<file path="src/rtl/md_ctrl_pkg.sv">
// Shared definitions for the position-read controller.
//   rd_ctrl_state_t : controller FSM states
//   COUNT_WORD_ADDR : cache address holding the home-cell particle count
package md_ctrl_pkg;

  typedef enum logic [2:0] {
    IDLE     = 3'd0,
    RD_NUM0  = 3'd1,
    RD_NUM1  = 3'd2,
    WAIT_CNT = 3'd3,
    SWEEP    = 3'd4,
    FINISH   = 3'd5
  } rd_ctrl_state_t;

  // The count word lives at address 0; particles are stored 1-based from there.
  localparam int COUNT_WORD_ADDR = 0;

endpackage

</file>
<file path="src/rtl/pos_read_controller_if.sv">
// Handshake/bus bundle between the position-read controller and its environment.
//   start, back_pressure, ref_particle_count : inputs to the controller
//   phase, reading_particle_num, pause_reading,
//   particle_id, ref_id, rd_addr, busy, done : outputs of the controller
// slave  : controller side
// master : environment side (sequencer driver / preprocessor)
interface pos_read_controller_if #(
  parameter int PARTICLE_ID_WIDTH = 7,
  parameter int ADDR_WIDTH        = 7
);

  logic                         start;
  logic                         back_pressure;
  logic [PARTICLE_ID_WIDTH-1:0] ref_particle_count;
  logic                         phase;
  logic                         reading_particle_num;
  logic                         pause_reading;
  logic [PARTICLE_ID_WIDTH-1:0] particle_id;
  logic [PARTICLE_ID_WIDTH-1:0] ref_id;
  logic [ADDR_WIDTH-1:0]        rd_addr;
  logic                         busy;
  logic                         done;

  modport slave (
    input  start, back_pressure, ref_particle_count,
    output phase, reading_particle_num, pause_reading,
           particle_id, ref_id, rd_addr, busy, done
  );

  modport master (
    output start, back_pressure, ref_particle_count,
    input  phase, reading_particle_num, pause_reading,
           particle_id, ref_id, rd_addr, busy, done
  );

endinterface

</file>
<file path="src/rtl/sweep_counter.sv">
// Nested particle_id / ref_id counters with a per-cycle phase toggle.
//   clk, rst     : clock, async active-high reset
//   clr_i        : zero particle_id, ref_id and phase (new evaluation)
//   set_ph1_i    : force phase to 1 (second count-word read)
//   load_i       : begin the sweep at particle_id=1, ref_id=1, phase=0
//   step_i       : advance one sweep cycle; deasserted means hold
//   cnt_i        : home-cell particle count
//   phase_o, particle_id_o, ref_id_o : registered counter values
//   terminal_o   : the next step is the last one of the sweep
// Command priority: clr > set_ph1 > load > step.
module sweep_counter #(
  parameter int PARTICLE_ID_WIDTH = 7
) (
  input  logic                         clk,
  input  logic                         rst,
  input  logic                         clr_i,
  input  logic                         set_ph1_i,
  input  logic                         load_i,
  input  logic                         step_i,
  input  logic [PARTICLE_ID_WIDTH-1:0] cnt_i,
  output logic                         phase_o,
  output logic [PARTICLE_ID_WIDTH-1:0] particle_id_o,
  output logic [PARTICLE_ID_WIDTH-1:0] ref_id_o,
  output logic                         terminal_o
);

  localparam int PW = PARTICLE_ID_WIDTH;

  logic          phase_q, phase_d;
  logic [PW-1:0] pid_q, pid_d;
  logic [PW-1:0] ref_q, ref_d;

  // Terminal index is cnt+1 so the preprocessor sees reading_done; an
  // all-ones count saturates instead of wrapping back to zero.
  function automatic logic [PW-1:0] sat_inc(input logic [PW-1:0] v);
    logic [PW-1:0] r;
    if (v == {PW{1'b1}}) begin
      r = v;
    end else begin
      r = v + PW'(1);
    end
    return r;
  endfunction

  // Next-state logic for the nested counters.
  always_comb begin
    phase_d = phase_q;
    pid_d   = pid_q;
    ref_d   = ref_q;
    if (clr_i) begin
      phase_d = 1'b0;
      pid_d   = '0;
      ref_d   = '0;
    end else if (set_ph1_i) begin
      phase_d = 1'b1;
    end else if (load_i) begin
      phase_d = 1'b0;
      pid_d   = PW'(1);
      ref_d   = PW'(1);
    end else if (step_i) begin
      if (!phase_q) begin
        phase_d = 1'b1;
      end else begin
        // Both phases of a particle are done: move to the next particle.
        phase_d = 1'b0;
        if (pid_q == cnt_i) begin
          if (ref_q == cnt_i) begin
            pid_d = sat_inc(cnt_i);
            ref_d = sat_inc(cnt_i);
          end else begin
            pid_d = PW'(1);
            ref_d = ref_q + PW'(1);
          end
        end else begin
          pid_d = pid_q + PW'(1);
        end
      end
    end else begin
      phase_d = phase_q;
    end
  end

  // Counter registers.
  always_ff @(posedge clk or posedge rst) begin
    if (rst) begin
      phase_q <= 1'b0;
      pid_q   <= '0;
      ref_q   <= '0;
    end else begin
      phase_q <= phase_d;
      pid_q   <= pid_d;
      ref_q   <= ref_d;
    end
  end

  assign terminal_o    = phase_q && (pid_q == cnt_i) && (ref_q == cnt_i);
  assign phase_o       = phase_q;
  assign particle_id_o = pid_q;
  assign ref_id_o      = ref_q;

endmodule

</file>
<file path="src/rtl/pos_read_controller.sv">
// Upstream sequencer for the position-data preprocessor. Reads the count
// word in both phases, waits for the count to return, then sweeps every
// reference particle against every broadcast particle of the home cell in
// both phases, holding while the filters signal back-pressure.
//   clk, rst : clock, async active-high reset
//   bus      : pos_read_controller_if.slave (start/back_pressure/count in,
//              phase/reading_particle_num/pause_reading/particle_id/ref_id/
//              rd_addr/busy/done out)
// ADDR_WIDTH must be >= PARTICLE_ID_WIDTH; COUNT_LATENCY must be >= 1.
module pos_read_controller
  import md_ctrl_pkg::*;
#(
  parameter int PARTICLE_ID_WIDTH = 7,
  parameter int ADDR_WIDTH        = 7,
  parameter int COUNT_LATENCY     = 2
) (
  input  logic                 clk,
  input  logic                 rst,
  pos_read_controller_if.slave bus
);

  localparam int PW = PARTICLE_ID_WIDTH;

  rd_ctrl_state_t state_q;
  logic           reading_q;
  logic           pause_q;
  logic           busy_q;
  logic           done_q;
  logic [PW-1:0]  cnt_q;
  logic [7:0]     wait_q;

  logic           last_wait_s;
  logic           clr_s, set_ph1_s, load_s, step_s;
  logic           phase_s, terminal_s;
  logic [PW-1:0]  pid_s, ref_s;

  assign last_wait_s = (wait_q == 8'(COUNT_LATENCY - 1));

  // Counter commands are decoded from the current state so the counter
  // updates on the same edge as the FSM transition.
  always_comb begin
    clr_s     = 1'b0;
    set_ph1_s = 1'b0;
    load_s    = 1'b0;
    step_s    = 1'b0;
    case (state_q)
      IDLE: begin
        clr_s = bus.start;
      end
      RD_NUM0: begin
        set_ph1_s = 1'b1;
      end
      WAIT_CNT: begin
        if (last_wait_s && (bus.ref_particle_count != '0)) begin
          load_s = 1'b1;
        end else begin
          load_s = 1'b0;
        end
      end
      SWEEP: begin
        step_s = !bus.back_pressure;
      end
      default: begin
        clr_s = 1'b0;
      end
    endcase
  end

  sweep_counter #(
    .PARTICLE_ID_WIDTH(PW)
  ) u_sweep (
    .clk          (clk),
    .rst          (rst),
    .clr_i        (clr_s),
    .set_ph1_i    (set_ph1_s),
    .load_i       (load_s),
    .step_i       (step_s),
    .cnt_i        (cnt_q),
    .phase_o      (phase_s),
    .particle_id_o(pid_s),
    .ref_id_o     (ref_s),
    .terminal_o   (terminal_s)
  );

  // Controller FSM with registered status outputs.
  always_ff @(posedge clk or posedge rst) begin
    if (rst) begin
      state_q   <= IDLE;
      reading_q <= 1'b0;
      pause_q   <= 1'b0;
      busy_q    <= 1'b0;
      done_q    <= 1'b0;
      cnt_q     <= '0;
      wait_q    <= 8'd0;
    end else begin
      case (state_q)
        IDLE: begin
          done_q  <= 1'b0;
          pause_q <= 1'b0;
          if (bus.start) begin
            state_q   <= RD_NUM0;
            busy_q    <= 1'b1;
            reading_q <= 1'b1;
          end else begin
            busy_q    <= 1'b0;
            reading_q <= 1'b0;
          end
        end
        RD_NUM0: begin
          state_q   <= RD_NUM1;
          reading_q <= 1'b1;
        end
        RD_NUM1: begin
          state_q   <= WAIT_CNT;
          reading_q <= 1'b0;
          wait_q    <= 8'd0;
        end
        WAIT_CNT: begin
          if (last_wait_s) begin
            cnt_q <= bus.ref_particle_count;
            if (bus.ref_particle_count == '0) begin
              state_q <= FINISH;
              done_q  <= 1'b1;
            end else begin
              state_q <= SWEEP;
            end
          end else begin
            wait_q <= wait_q + 8'd1;
          end
        end
        SWEEP: begin
          // pause_reading is back_pressure delayed by one cycle; the counter
          // holds on the same edge, so the frozen values stay on the bus.
          pause_q <= bus.back_pressure;
          if (!bus.back_pressure && terminal_s) begin
            state_q <= FINISH;
            done_q  <= 1'b1;
          end else begin
            state_q <= SWEEP;
          end
        end
        FINISH: begin
          state_q <= IDLE;
          done_q  <= 1'b0;
          busy_q  <= 1'b0;
          pause_q <= 1'b0;
        end
        default: begin
          state_q   <= IDLE;
          reading_q <= 1'b0;
          pause_q   <= 1'b0;
          busy_q    <= 1'b0;
          done_q    <= 1'b0;
        end
      endcase
    end
  end

  // particle_id is cleared on start, so during the count-word reads the
  // address below is COUNT_WORD_ADDR without a separate mux.
  assign bus.rd_addr              = ADDR_WIDTH'(pid_s);
  assign bus.particle_id          = pid_s;
  assign bus.ref_id               = ref_s;
  assign bus.phase                = phase_s;
  assign bus.reading_particle_num = reading_q;
  assign bus.pause_reading        = pause_q;
  assign bus.busy                 = busy_q;
  assign bus.done                 = done_q;

endmodule
</file>
<file path="src/flat_wrapper.sv">
// flat-port wrapper written by rule: the top's interface ports become plain ports
module pos_read_controller_flat import md_ctrl_pkg::*;
#(
  parameter int PARTICLE_ID_WIDTH = 7,
  parameter int ADDR_WIDTH        = 7,
  parameter int COUNT_LATENCY     = 2
)
  (clk, rst, bus_start, bus_back_pressure, bus_ref_particle_count, bus_phase, bus_reading_particle_num, bus_pause_reading, bus_particle_id, bus_ref_id, bus_rd_addr, bus_busy, bus_done);
  pos_read_controller_if #(.PARTICLE_ID_WIDTH(PARTICLE_ID_WIDTH), .ADDR_WIDTH(ADDR_WIDTH)) bus_i ();
  input  logic clk;
  input  logic rst;
  input wire logic [$bits(bus_i.start)-1:0] bus_start;
  input wire logic [$bits(bus_i.back_pressure)-1:0] bus_back_pressure;
  input wire logic [$bits(bus_i.ref_particle_count)-1:0] bus_ref_particle_count;
  output wire logic [$bits(bus_i.phase)-1:0] bus_phase;
  output wire logic [$bits(bus_i.reading_particle_num)-1:0] bus_reading_particle_num;
  output wire logic [$bits(bus_i.pause_reading)-1:0] bus_pause_reading;
  output wire logic [$bits(bus_i.particle_id)-1:0] bus_particle_id;
  output wire logic [$bits(bus_i.ref_id)-1:0] bus_ref_id;
  output wire logic [$bits(bus_i.rd_addr)-1:0] bus_rd_addr;
  output wire logic [$bits(bus_i.busy)-1:0] bus_busy;
  output wire logic [$bits(bus_i.done)-1:0] bus_done;
  assign bus_i.start = bus_start;
  assign bus_i.back_pressure = bus_back_pressure;
  assign bus_i.ref_particle_count = bus_ref_particle_count;
  assign bus_phase = bus_i.phase;
  assign bus_reading_particle_num = bus_i.reading_particle_num;
  assign bus_pause_reading = bus_i.pause_reading;
  assign bus_particle_id = bus_i.particle_id;
  assign bus_ref_id = bus_i.ref_id;
  assign bus_rd_addr = bus_i.rd_addr;
  assign bus_busy = bus_i.busy;
  assign bus_done = bus_i.done;
  pos_read_controller #(.PARTICLE_ID_WIDTH(PARTICLE_ID_WIDTH), .ADDR_WIDTH(ADDR_WIDTH), .COUNT_LATENCY(COUNT_LATENCY)) u_core (.clk(clk), .rst(rst), .bus(bus_i));
endmodule
</file>
<file path="config.mk">
export PLATFORM = asap7
export DESIGN_NAME = pos_read_controller_flat
export DESIGN_NICKNAME = d
export VERILOG_FILES = /design/src/rtl/md_ctrl_pkg.sv /design/src/rtl/pos_read_controller_if.sv /design/src/rtl/sweep_counter.sv /design/src/rtl/pos_read_controller.sv /design/src/flat_wrapper.sv
export SDC_FILE = /design/constraint.sdc
export NUM_CORES = 1
export LEC_CHECK = 0
export ABC_AREA = 1
export BUFFER_PORTS_ARGS = -buffer_cell BUFx2_ASAP7_75t_R
export CORE_ASPECT_RATIO = 0.6
export CORE_MARGIN = 1
export CORE_UTILIZATION = 60
export CORNER = TC
export CTS_CLUSTER_SIZE = 28
export DETAILED_ROUTE_END_ITERATION = 10
export PLACE_DENSITY_LB_ADDON = 0.2
export SYNTH_ARGS = -nofsm -noshare
export SYNTH_HDL_FRONTEND = slang
export SYNTH_SLANG_ARGS = --single-unit
</file>
<file path="constraint.sdc">
# times in ps, capacitances in fF
create_clock -name clk -period 447 [get_ports clk]
set_clock_uncertainty 10 [all_clocks]
set_input_delay 89.4 -clock clk [delete_from_list [all_inputs] [get_ports clk]]
set_output_delay 89.4 -clock clk [all_outputs]
set_load 1 [all_outputs]
</file>
==> results.py, run 1 <==
metrics = {
    "critical_path": {
        "arrival_ps": 385,
        "worst_r2r_startpoint": "u_core.cnt_q[0]",
        "critPathLaunchType": "flip-flop",
        "cp_cell_sequence": "XNOR2x2, NAND2x1, NOR2x1, NAND2x2, INVx2, AOI21x1, NAND2x1, NAND2x1",
        "cp-end-kind": "flip-flop",
        "worstPathRequired_ps": 475,
        "crit_top_cell": "NAND2x1",
        "cp_slowest_cell": "DFFASRHQNx1",
        "ff2ff_path_depth": 8,
        "r2r_setup_slack_ps": 91,
        "cpPeakStageDelay_ps": 90,
        "critPathKind": "flip-flop to flip-flop",
        "worstPathMaxFanout": 16,
        "reg2reg_to": "u_core.u_sweep.ref_id_o[3]",
    },
    "drt": {
        "antenna_left": 0,
        "via_per_inst": 6.55,
        "wl_per_cell_um": 1.76,
        "wl_um": 762,
        "num_vias": 2835,
        "drtPass1Iterations": 4,
        "drc": 0,
        "drt_iter0_markers": 110,
    },
    "power": {
        "power.density_mw_per_mm2": 12500,
        "p_comb_frac": 0.587,
        "intPower_w": 0.000307,
        "net-switching-power_w": 0.000280,
        "ir_drop_mv": 9.23,
        "clkPwrFrac": 0.127,
        "p_leak_nw": 34.2,
        "switching_share": 0.477,
        "p_seq_frac": 0.286,
    },
    "final_layout": {
        "stdcell_area_um2": 46.9,
        "final_util": 0.707,
        "drive_gt1_frac": 0.248,
        "syn2layout_area_growth_pct": 12.5,
        "layout.nets": 397,
        "n_antenna_cell": 0,
    },
    "clock_tree": {
        "cts_made_buffers": 5,
        "cts_resized": 0,
        "htree_levels": 2,
        "cts_tree": "done",
        "cts.reportedPaths.clkPinSlew_ps": 24,
        "cts.sinks": 37,
        "cts_setup_buffers": 0,
        "cts_hold_buf": 0,
        "root_buffer": "BUFx4",
        "clk_latency_ps": 57,
        "clockBufferDepth": 2,
    },
    "hold_path": {
        "hold_path_end": "u_core.cnt_q[4]",
        "hold_depth": 2,
        "hold_path.class": "primary input to flip-flop",
        "min_from": "bus_ref_particle_count[4]",
    },
    "sta": {
        "slew_headroom": 0.586,
        "tightest_slew_ps": 132,
        "fin_crit_sh": 0.797,
        "hold_violations": 0,
        "min_period_ps": 356,
        "rsz0062_at_grt": "no",
        "hold_ws_ps": 43.4,
        "fmax_ghz": 2.81,
        "final.setup.tns_ps": 0,
        "slew_viol_final": 0,
        "setup_viol": 0,
    },
    "die": {
        "ioPinCount": 37,
        "die_width_um": 12.8,
        "num_rows": 23,
        "die_h_um": 8.46,
        "start_util": 0.629,
        "coreArea_um2": 66.4,
        "design.die.area_um2": 108,
    },
    "synth": {
        "ys_warn_count": 1,
        "netlist_area_um2": 41.7,
        "synth_top_area_cell": "DFFASRHQNx1",
        "synthTopCellsByArea": "DFFASRHQNx1 (34%), NAND2x1 (8.4%), NOR2x1 (8.0%)",
        "synthFlopType": "DFFASRHQNx1",
        "ys_types": 26,
        "yosys-top-cells-count": "INVx1 (43), NAND2x1 (40), NOR2x1 (38)",
        "syn_area_per_cell_um2": 0.129,
        "yosys.cell_count.top_type": "INVx1",
        "synth-seq-cells": 37,
        "async_flop_share": 1.00,
        "yosys.area.top_type_share": 0.336,
        "ys_seq_area_frac": 0.336,
        "syn_inst": 324,
    },
    "job": {
        "maxCapViolCount": 0,
    },
    "global_route": {
        "grt_overflow": 0,
        "first_global_vias": 2546,
        "grt_pass1_wl_mm": 1.23,
        "grt_start_max_net_pins": 38,
        "grtUsageTotal": 0.0900,
    },
    "placement": {
        "io_buffers": 36,
        "place.gp.congestion": 0.550,
        "hpwl_um": 611,
        "dpl_cell_area_um2": 45.9,
    },
    "run_status": {
        "outcome": "finished, final reports clean",
    },
}
==> cells in the final DEF, fill, tap and decap left out, drive strengths merged, types with 10 or more instances in the layout <==
cell / instances
AOI21: 19
AO21: 23
DFFASRHQN: 37
XNOR2: 11
INV: 49
NAND2: 43
TIEHI: 37
XOR2: 18
BUF: 44
NOR2: 39
OAI21: 19
AND2: 10
==> kinds of logic (layout without fill, tap and decap cells) <==
logic type | after synthesis | count (layout) | synth area share
AOI/OAI and AO/OA | 74 | 74 | 0.195
other | 1 | 37 | 0.00105
DFF | 37 | 37 | 0.336
xor gates and xnor gates | 29 | 29 | 0.111
and+or+nand+nor | 117 | 117 | 0.268
buffers and inverters | 66 | 93 | 0.0880
==> cell type report <==
| type | instances | area, um2 |
|---|---|---|
| multi-input combinational | 220 | 24.0 |
| fill | 354 | 19.4 |
| sequential | 37 | 14.0 |
| timing repair buffer | 37 | 2.71 |
| inverter | 48 | 2.25 |
| tie | 37 | 1.62 |
| tap | 46 | 1.34 |
| clock buffer | 7 | 0.919 |
| clock inverter | 1 | 0.0875 |
==> layer usage <==
layer,routed length (um),GRT usage,vias to the layer above,part of all wire
M1,-,-,1102,-
M2,339,0.239,1528,0.44
M3,315,0.152,187,0.41
M4,90,0.0310,18,0.12
M5,16,0.0206,0,0.021
M6,0,0,0,0
M7,0,0,-,0
==> worst max path at each step <==
stage / start / to / slack (ps)
after global placement: u_core.cnt_q[2] / u_core.u_sweep.ref_id_o[5] / 102
after floorplan: u_core.state_q[0] / u_core.u_sweep.ref_id_o[2] / 135
final: u_core.cnt_q[0] / u_core.u_sweep.ref_id_o[3] / 91
after global routing: u_core.cnt_q[0] / u_core.u_sweep.ref_id_o[5] / 81
after detailed placement: u_core.state_q[2] / u_core.u_sweep.ref_id_o[2] / 96
after CTS: u_core.state_q[2] / u_core.u_sweep.ref_id_o[3] / 96
==> flip-flops by register name, summed over array words and instances (netlist names) <==
register / count
u_core.cnt_q: 7
u_core.wait_q: 8
u_core.bus.busy: 1
u_core.state_q: 3
u_core.bus.done: 1
u_core.bus.reading_particle_num: 1
u_core.u_sweep.phase_o: 1
u_core.u_sweep.particle_id_o: 7
u_core.bus.pause_reading: 1
u_core.u_sweep.ref_id_o: 7
==> worst max-delay path: cells and delay by family (launching register included) <==
family                    cells  cell delay (ps)
AOI/OAI and AO/OA             1               51
xor gates and xnor gates      1               46
buffers and inverters         1               21
and+or+nand+nor               5              116
DFF                           1               90
==> power by group through the flow <==
stage               sequential (W)  combinational (W)   clock, W
CTS                       0.000168           0.000344  0.0000752
floorplan                 0.000150           0.000325          0
global route              0.000171           0.000359  0.0000780
detailed placement        0.000170           0.000343          0
finish                    0.000168           0.000344  0.0000746
global placement          0.000169           0.000338          0
==> per-stage QoR <==
| step | worst slack [ps] | power, W | cells |
|---|---|---|---|
| 2_1_floorplan | 135 | 0.000475 | 360 |
| 4_1_cts | 95.5 | 0.000587 | 433 |
| 5_1_grt | 80.8 | 0.000607 | 433 |
| 3_3_place_gp | 102 | 0.000507 | 425 |
| 6_report | 90.7 | 0.000587 | 433 |
| 3_5_place_dp | 96.2 | 0.000513 | 425 |
(Power assumes the default switching activity.)
==> run 2: changes to the inputs <==
--- a/config.mk
+++ b/config.mk
@@ -9,7 +9,7 @@
 export BUFFER_PORTS_ARGS = -buffer_cell BUFx2_ASAP7_75t_R
 export CORE_ASPECT_RATIO = 0.6
 export CORE_MARGIN = 1
-export CORE_UTILIZATION = 60
+export CORE_UTILIZATION = 59
 export CORNER = TC
 export CTS_CLUSTER_SIZE = 28
 export DETAILED_ROUTE_END_ITERATION = 10
==> constraint.sdc (replaced) <==
# times in ps, capacitances in fF
create_clock -name clk -period 370 [get_ports clk]
set_clock_uncertainty 10 [all_clocks]
set_input_delay 74 -clock clk [delete_from_list [all_inputs] [get_ports clk]]
set_output_delay 74 -clock clk [all_outputs]
set_load 1 [all_outputs]
==> run 2 against run 1 <==
  * Wire length grew 1.0%
  * Non-clock buffer count grew 8
  * Clock power shrank 3.2%
  * Critical path depth shrank 1
  * Worst setup slack lost 53 ps
  * Critical endpoint is now u_core.u_sweep.ref_id_o[5]
  * Power grew 20%
  * Utilization shrank 0.098 points
  * Global-route usage grew 0.075 points
  * Critical path type unchanged
  * Flip-flop and latch count is the same
  * Sequential share of layout area shrank 0.26 points
==> results.py, run 2 (synthesis gave the netlist of run 1 again) <==
metrics = {
    "clock_tree": {
        "clockBufferDepth": 2,
        "root_buffer": "BUFx4",
        "cts_made_buffers": 5,
        "htree_levels": 2,
        "cts_tree": "done",
        "cts_hold_buf": 0,
        "cts_resized": 0,
        "cts.sinks": 37,
        "cts_setup_buffers": 0,
        "clk_latency_ps": 56,
        "cts.reportedPaths.clkPinSlew_ps": 21,
    },
    "run_status": {
        "outcome": "finished, final reports clean",
    },
    "drt": {
        "wl_m3_um": 311,
        "wl_per_cell_um": 1.75,
        "drtPass1Iterations": 2,
        "drt_iter0_markers": 38,
        "wl_m4_um": 107,
        "antenna_left": 0,
        "drc": 0,
        "via_per_inst": 6.63,
        "wl_m2_um": 336,
        "num_vias": 2912,
        "wl_um": 770,
    },
    "final_layout": {
        "register_area_um2": 14.0,
        "layout_commonest_cell": "INVx1",
        "stdcell_area_um2": 47.4,
        "syn2layout_area_growth_pct": 13.4,
        "regMostFlops": "u_core.wait_q",
        "layout.nets": 405,
        "layout_common_cells": "INVx1 (43), NAND2x1 (40), NOR2x1 (38)",
        "drive_gt1_frac": 0.260,
        "num-fill-cells": 382,
        "largest_reg_flops": 8,
        "multi_input_area_um2": 24.0,
        "n_antenna_cell": 0,
    },
    "placement": {
        "place.gp.congestion": 0.556,
        "io_buffers": 36,
        "hpwl_um": 630,
        "dpl_cell_area_um2": 46.6,
    },
    "critical_path": {
        "cpPeakStageDelay_ps": 92,
        "arrival_ps": 360,
        "cp_cell_sequence": "XOR2x2, NOR3x1, NAND2x2, INVx2, AOI21x1, NAND2x1, NAND2x1",
        "critPathKind": "flip-flop to flip-flop",
        "crit_buf_inv": 1,
        "worst_path_dominant_cell_family": "simple AND/OR/NAND/NOR gates",
        "cp-end-kind": "flip-flop",
        "worstPathRequired_ps": 397,
        "cp_slowest_cell": "DFFASRHQNx1",
        "critPathLaunchType": "flip-flop",
        "crit_top_cell": "NAND2x1",
        "worstPathMaxFanout": 8,
    },
    "die": {
        "design.die.area_um2": 109,
        "die_h_um": 8.52,
        "die_width_um": 12.9,
        "ioPinCount": 37,
        "coreArea_um2": 67.1,
        "start_util": 0.622,
        "num_rows": 23,
    },
    "sta": {
        "rsz0062_at_grt": "no",
        "final.setup.tns_ps": 0,
        "hold_violations": 0,
        "min_period_ps": 333,
        "setup_viol": 0,
        "fin_crit_sh": 0.899,
        "fmax_ghz": 3.01,
        "slew_viol_final": 0,
        "slew_headroom": 0.601,
        "tightest_slew_ps": 128,
    },
    "global_route": {
        "first_global_vias": 2618,
        "grtUsageTotal": 0.0908,
        "grt_overflow": 0,
        "grt_pass1_wl_mm": 1.25,
        "grt_start_max_net_pins": 38,
    },
    "hold_path": {
        "hold_path.class": "primary input to flip-flop",
    },
    "power": {
        "power.density_mw_per_mm2": 14900,
        "p_leak_nw": 35.0,
        "ir_drop_mv": 10.1,
    },
    "job": {
        "maxCapViolCount": 0,
    },
}
-- run 2: final timing paths --
check                           slack [ps]                 startpoint                              end  depth (start not counted)
worst min-delay path                    30  bus_ref_particle_count[6]                  u_core.cnt_q[6]                          2
max in group asynchronous              273                        rst  u_core.u_sweep.particle_id_o[4]                          3
worst min register to register          46            u_core.bus.busy                  u_core.bus.busy                          1
min in group asynchronous               43                        rst                  u_core.cnt_q[4]                          3
worst max-delay path                    37            u_core.cnt_q[4]       u_core.u_sweep.ref_id_o[5]                          7
worst max register to register          37            u_core.cnt_q[4]       u_core.u_sweep.ref_id_o[5]                          7
-- run 2: worst register-to-register path: stages (launching register included) --
cell	delay, ps
DFFASRHQNx1	92
XOR2x2	53
NOR3x1	24
NAND2x2	34
INVx2	17
AOI21x1	47
NAND2x1	20
NAND2x1	18
-- run 2: layout make-up --
type / instances / area share
Timing Repair Buffer: 45 / 0.0720
Inverter: 48 / 0.0474
Sequential cell: 37 / 0.296
Tap cell: 46 / 0.0283
Multi-Input combinational cell: 220 / 0.507
Tie cell: 37 / 0.0342
Clock buffer: 6 / 0.0151
-- run 2: routing by layer --
metal | part of all wire | GRT usage
M6 | 0 | 0
M5 | 0.018 | 0.0185
M4 | 0.14 | 0.0307
M2 | 0.44 | 0.244
M3 | 0.40 | 0.152
M7 | 0 | 0
-- run 2: where the power goes --
group	internal, W	switching (W)
Sequential	0.000143	0.0000522
Combinational	0.000192	0.000244
Clock	0.0000358	0.0000364
Total	0.000371	0.000333
-- run 2: metrics by stage --
stage	setup WS [ps]	power (W)	utilization	hold WS, ps	std cells
global placement	40.3	0.000628	0.695	47.2	433
detailed placement	37.9	0.000632	0.695	47.4	433
CTS	39.3	0.000705	0.706	29.2	439
finish	37.4	0.000703	0.706	29.8	439
floorplan	58.2	0.000574	-	44.8	360
global route	26.0	0.000731	0.706	27.5	439
==> run 3: changes to the inputs <==
--- a/config.mk
+++ b/config.mk
@@ -7,9 +7,10 @@
 export LEC_CHECK = 0
 export ABC_AREA = 1
 export BUFFER_PORTS_ARGS = -buffer_cell BUFx2_ASAP7_75t_R
-export CORE_ASPECT_RATIO = 0.6
+export CELL_PAD_IN_SITES_DETAIL_PLACEMENT = 1
+export CELL_PAD_IN_SITES_GLOBAL_PLACEMENT = 2
 export CORE_MARGIN = 1
-export CORE_UTILIZATION = 59
+export CORE_UTILIZATION = 39
 export CORNER = TC
 export CTS_CLUSTER_SIZE = 28
 export DETAILED_ROUTE_END_ITERATION = 10
==> run 3 against run 2 <==
  * Register-to-register slack lost 2 ps
  * Worst setup slack lost 1.8 ps
  * Largest power group unchanged
  * Design area grew 1.3%
  * Global-route usage shrank 2.2 points
  * Wire length grew 3.8%
  * Sequential power is essentially flat
  * Hold slack lost 4.8 ps
  * Critical endpoint unchanged
  * Sequential share of layout area shrank 0.37 points
  * Die area grew 39%
==> results.py, run 3 (synthesis gave the netlist of run 1 again) <==
metrics = {
    "run_status": {
        "outcome": "finished, final reports clean",
    },
    "sta": {
        "slew_headroom": 0.617,
        "final.setup.tns_ps": 0,
        "rsz0062_at_grt": "no",
        "worst_slack_ps": 35.6,
        "tightest_slew_ps": 123,
        "hold_violations": 0,
        "setup_viol": 0,
        "slew_viol_final": 0,
        "fmax_ghz": 2.99,
        "min_period_ps": 334,
        "fin_crit_sh": 0.904,
    },
    "critical_path": {
        "crit_path_start": "u_core.state_q[2]",
        "arrival_ps": 360,
        "cp-end-kind": "flip-flop",
        "worstPathRequired_ps": 396,
        "worstPathMaxFanout": 8,
        "critPathKind": "flip-flop to flip-flop",
        "critPathLaunchType": "flip-flop",
        "ff2ff_path_depth": 9,
        "worst_r2r_startpoint": "u_core.state_q[2]",
    },
    "drt": {
        "drt_iter0_markers": 26,
        "antenna_left": 0,
        "wl_per_cell_um": 1.71,
        "wl_um": 799,
        "drc": 0,
        "num_vias": 2766,
        "drtPass1Iterations": 3,
        "via_per_inst": 5.92,
    },
    "final_layout": {
        "regMostFlops": "u_core.wait_q",
        "num-fill-cells": 732,
        "final_util": 0.453,
        "layout_commonest_cell": "INVx1",
        "layout.nets": 402,
        "fin_cells": 467,
        "largest_reg_flops": 8,
        "syn2layout_area_growth_pct": 14.9,
        "n_antenna_cell": 0,
        "drive_gt1_frac": 0.256,
        "layout_common_cells": "INVx1 (43), BUFx2 (41), NAND2x1 (40)",
    },
    "die": {
        "coreArea_um2": 106,
        "design.die.area_um2": 152,
        "ioPinCount": 37,
        "start_util": 0.394,
        "die_width_um": 12.3,
        "num_rows": 38,
        "die_h_um": 12.3,
    },
    "clock_tree": {
        "cts.reportedPaths.clkPinSlew_ps": 37,
        "clockBufferDepth": 2,
        "root_buffer": "BUFx2",
        "cts_setup_buffers": 0,
        "cts_tree": "done",
        "cts_resized": 0,
        "cts_made_buffers": 5,
        "clk_latency_ps": 55,
        "cts.sinks": 37,
        "htree_levels": 2,
        "cts_hold_buf": 0,
    },
    "global_route": {
        "grt_start_max_net_pins": 38,
        "grt_pass1_wl_mm": 1.33,
        "grtUsageTotal": 0.0683,
        "grt_overflow": 0,
        "first_global_vias": 2767,
    },
    "placement": {
        "pre_cts_ws_ps": 37.0,
        "place.gp.congestion": 0.551,
        "dp_cells": 460,
        "hpwl_um": 640,
        "io_buffers": 36,
    },
    "hold_path": {
        "hold_path.class": "primary input to flip-flop",
        "min_from": "bus_ref_particle_count[2]",
        "hold_depth": 2,
    },
    "job": {
        "maxCapViolCount": 0,
    },
    "power": {
        "p_leak_nw": 34.6,
        "power.density_mw_per_mm2": 14400,
        "ir_drop_mv": 4.18,
    },
}
==> run 3: changes by cell type in the layout (fill, tap and decap cells not counted) <==
cell and change:
BUFx2 +5, BUFx3 -4, BUFx4 -5, BUFx6f +1
INVx3 +1
==> run 3: cell type report <==
class	instances	area, um2	area share
timing repair buffer	42	3.21	0.0669
tie	37	1.62	0.0337
clock buffer	6	0.569	0.0119
tap	76	2.22	0.0462
clock inverter	1	0.0729	0.00152
multi-input combinational	220	24.0	0.500
sequential	37	14.0	0.292
inverter	48	2.25	0.0468
==> run 3: critical path, cell delays in order (launching register included) <==
cell	delay [ps]
DFFASRHQNx1	97
INVx4	17
NOR2x2	17
NAND2x2	21
INVx5	14
OAI21x1	13
OAI21x1	27
AOI21x1	58
NAND2x1	19
NAND2x1	18
==> run 3: path summary, 6_finish.rpt <==
kind,end,slack (ps)
min in group asynchronous,u_core.cnt_q[4],29
worst max register to register,u_core.u_sweep.ref_id_o[5],36
worst min-delay path,u_core.cnt_q[2],25
worst max-delay path,u_core.u_sweep.ref_id_o[5],36
worst min register to register,u_core.bus.busy,44
max in group asynchronous,u_core.wait_q[2],293
==> run 3: metal layers <==
metal	track usage	routed length, um
M6	0	0
M7	0	0
M2	0.167	363
M4	0.0230	54
M3	0.129	365
M5	0.0161	15
==> run 3: through the flow <==
stage | cell area (um2) | hold slack (ps) | total power (W)
floorplan | 43.3 | 44.8 | 0.000574
global placement | 47.3 | 47.0 | 0.000628
detailed placement | 47.3 | 47.4 | 0.000632
CTS | 48.0 | 23.2 | 0.000698
global route | 48.0 | 19.0 | 0.000726
finish | 48.0 | 25.0 | 0.000690
==> run 3: where the power goes <==
group | internal, W | leakage [nW] | total, W | switching (W)
logic | 0.000187 | 28.2 | 0.000424 | 0.000237
registers | 0.000143 | 5.67 | 0.000198 | 0.0000557
clock network | 0.0000262 | 0.725 | 0.0000672 | 0.0000410
total | 0.000356 | 34.6 | 0.000690 | 0.000334
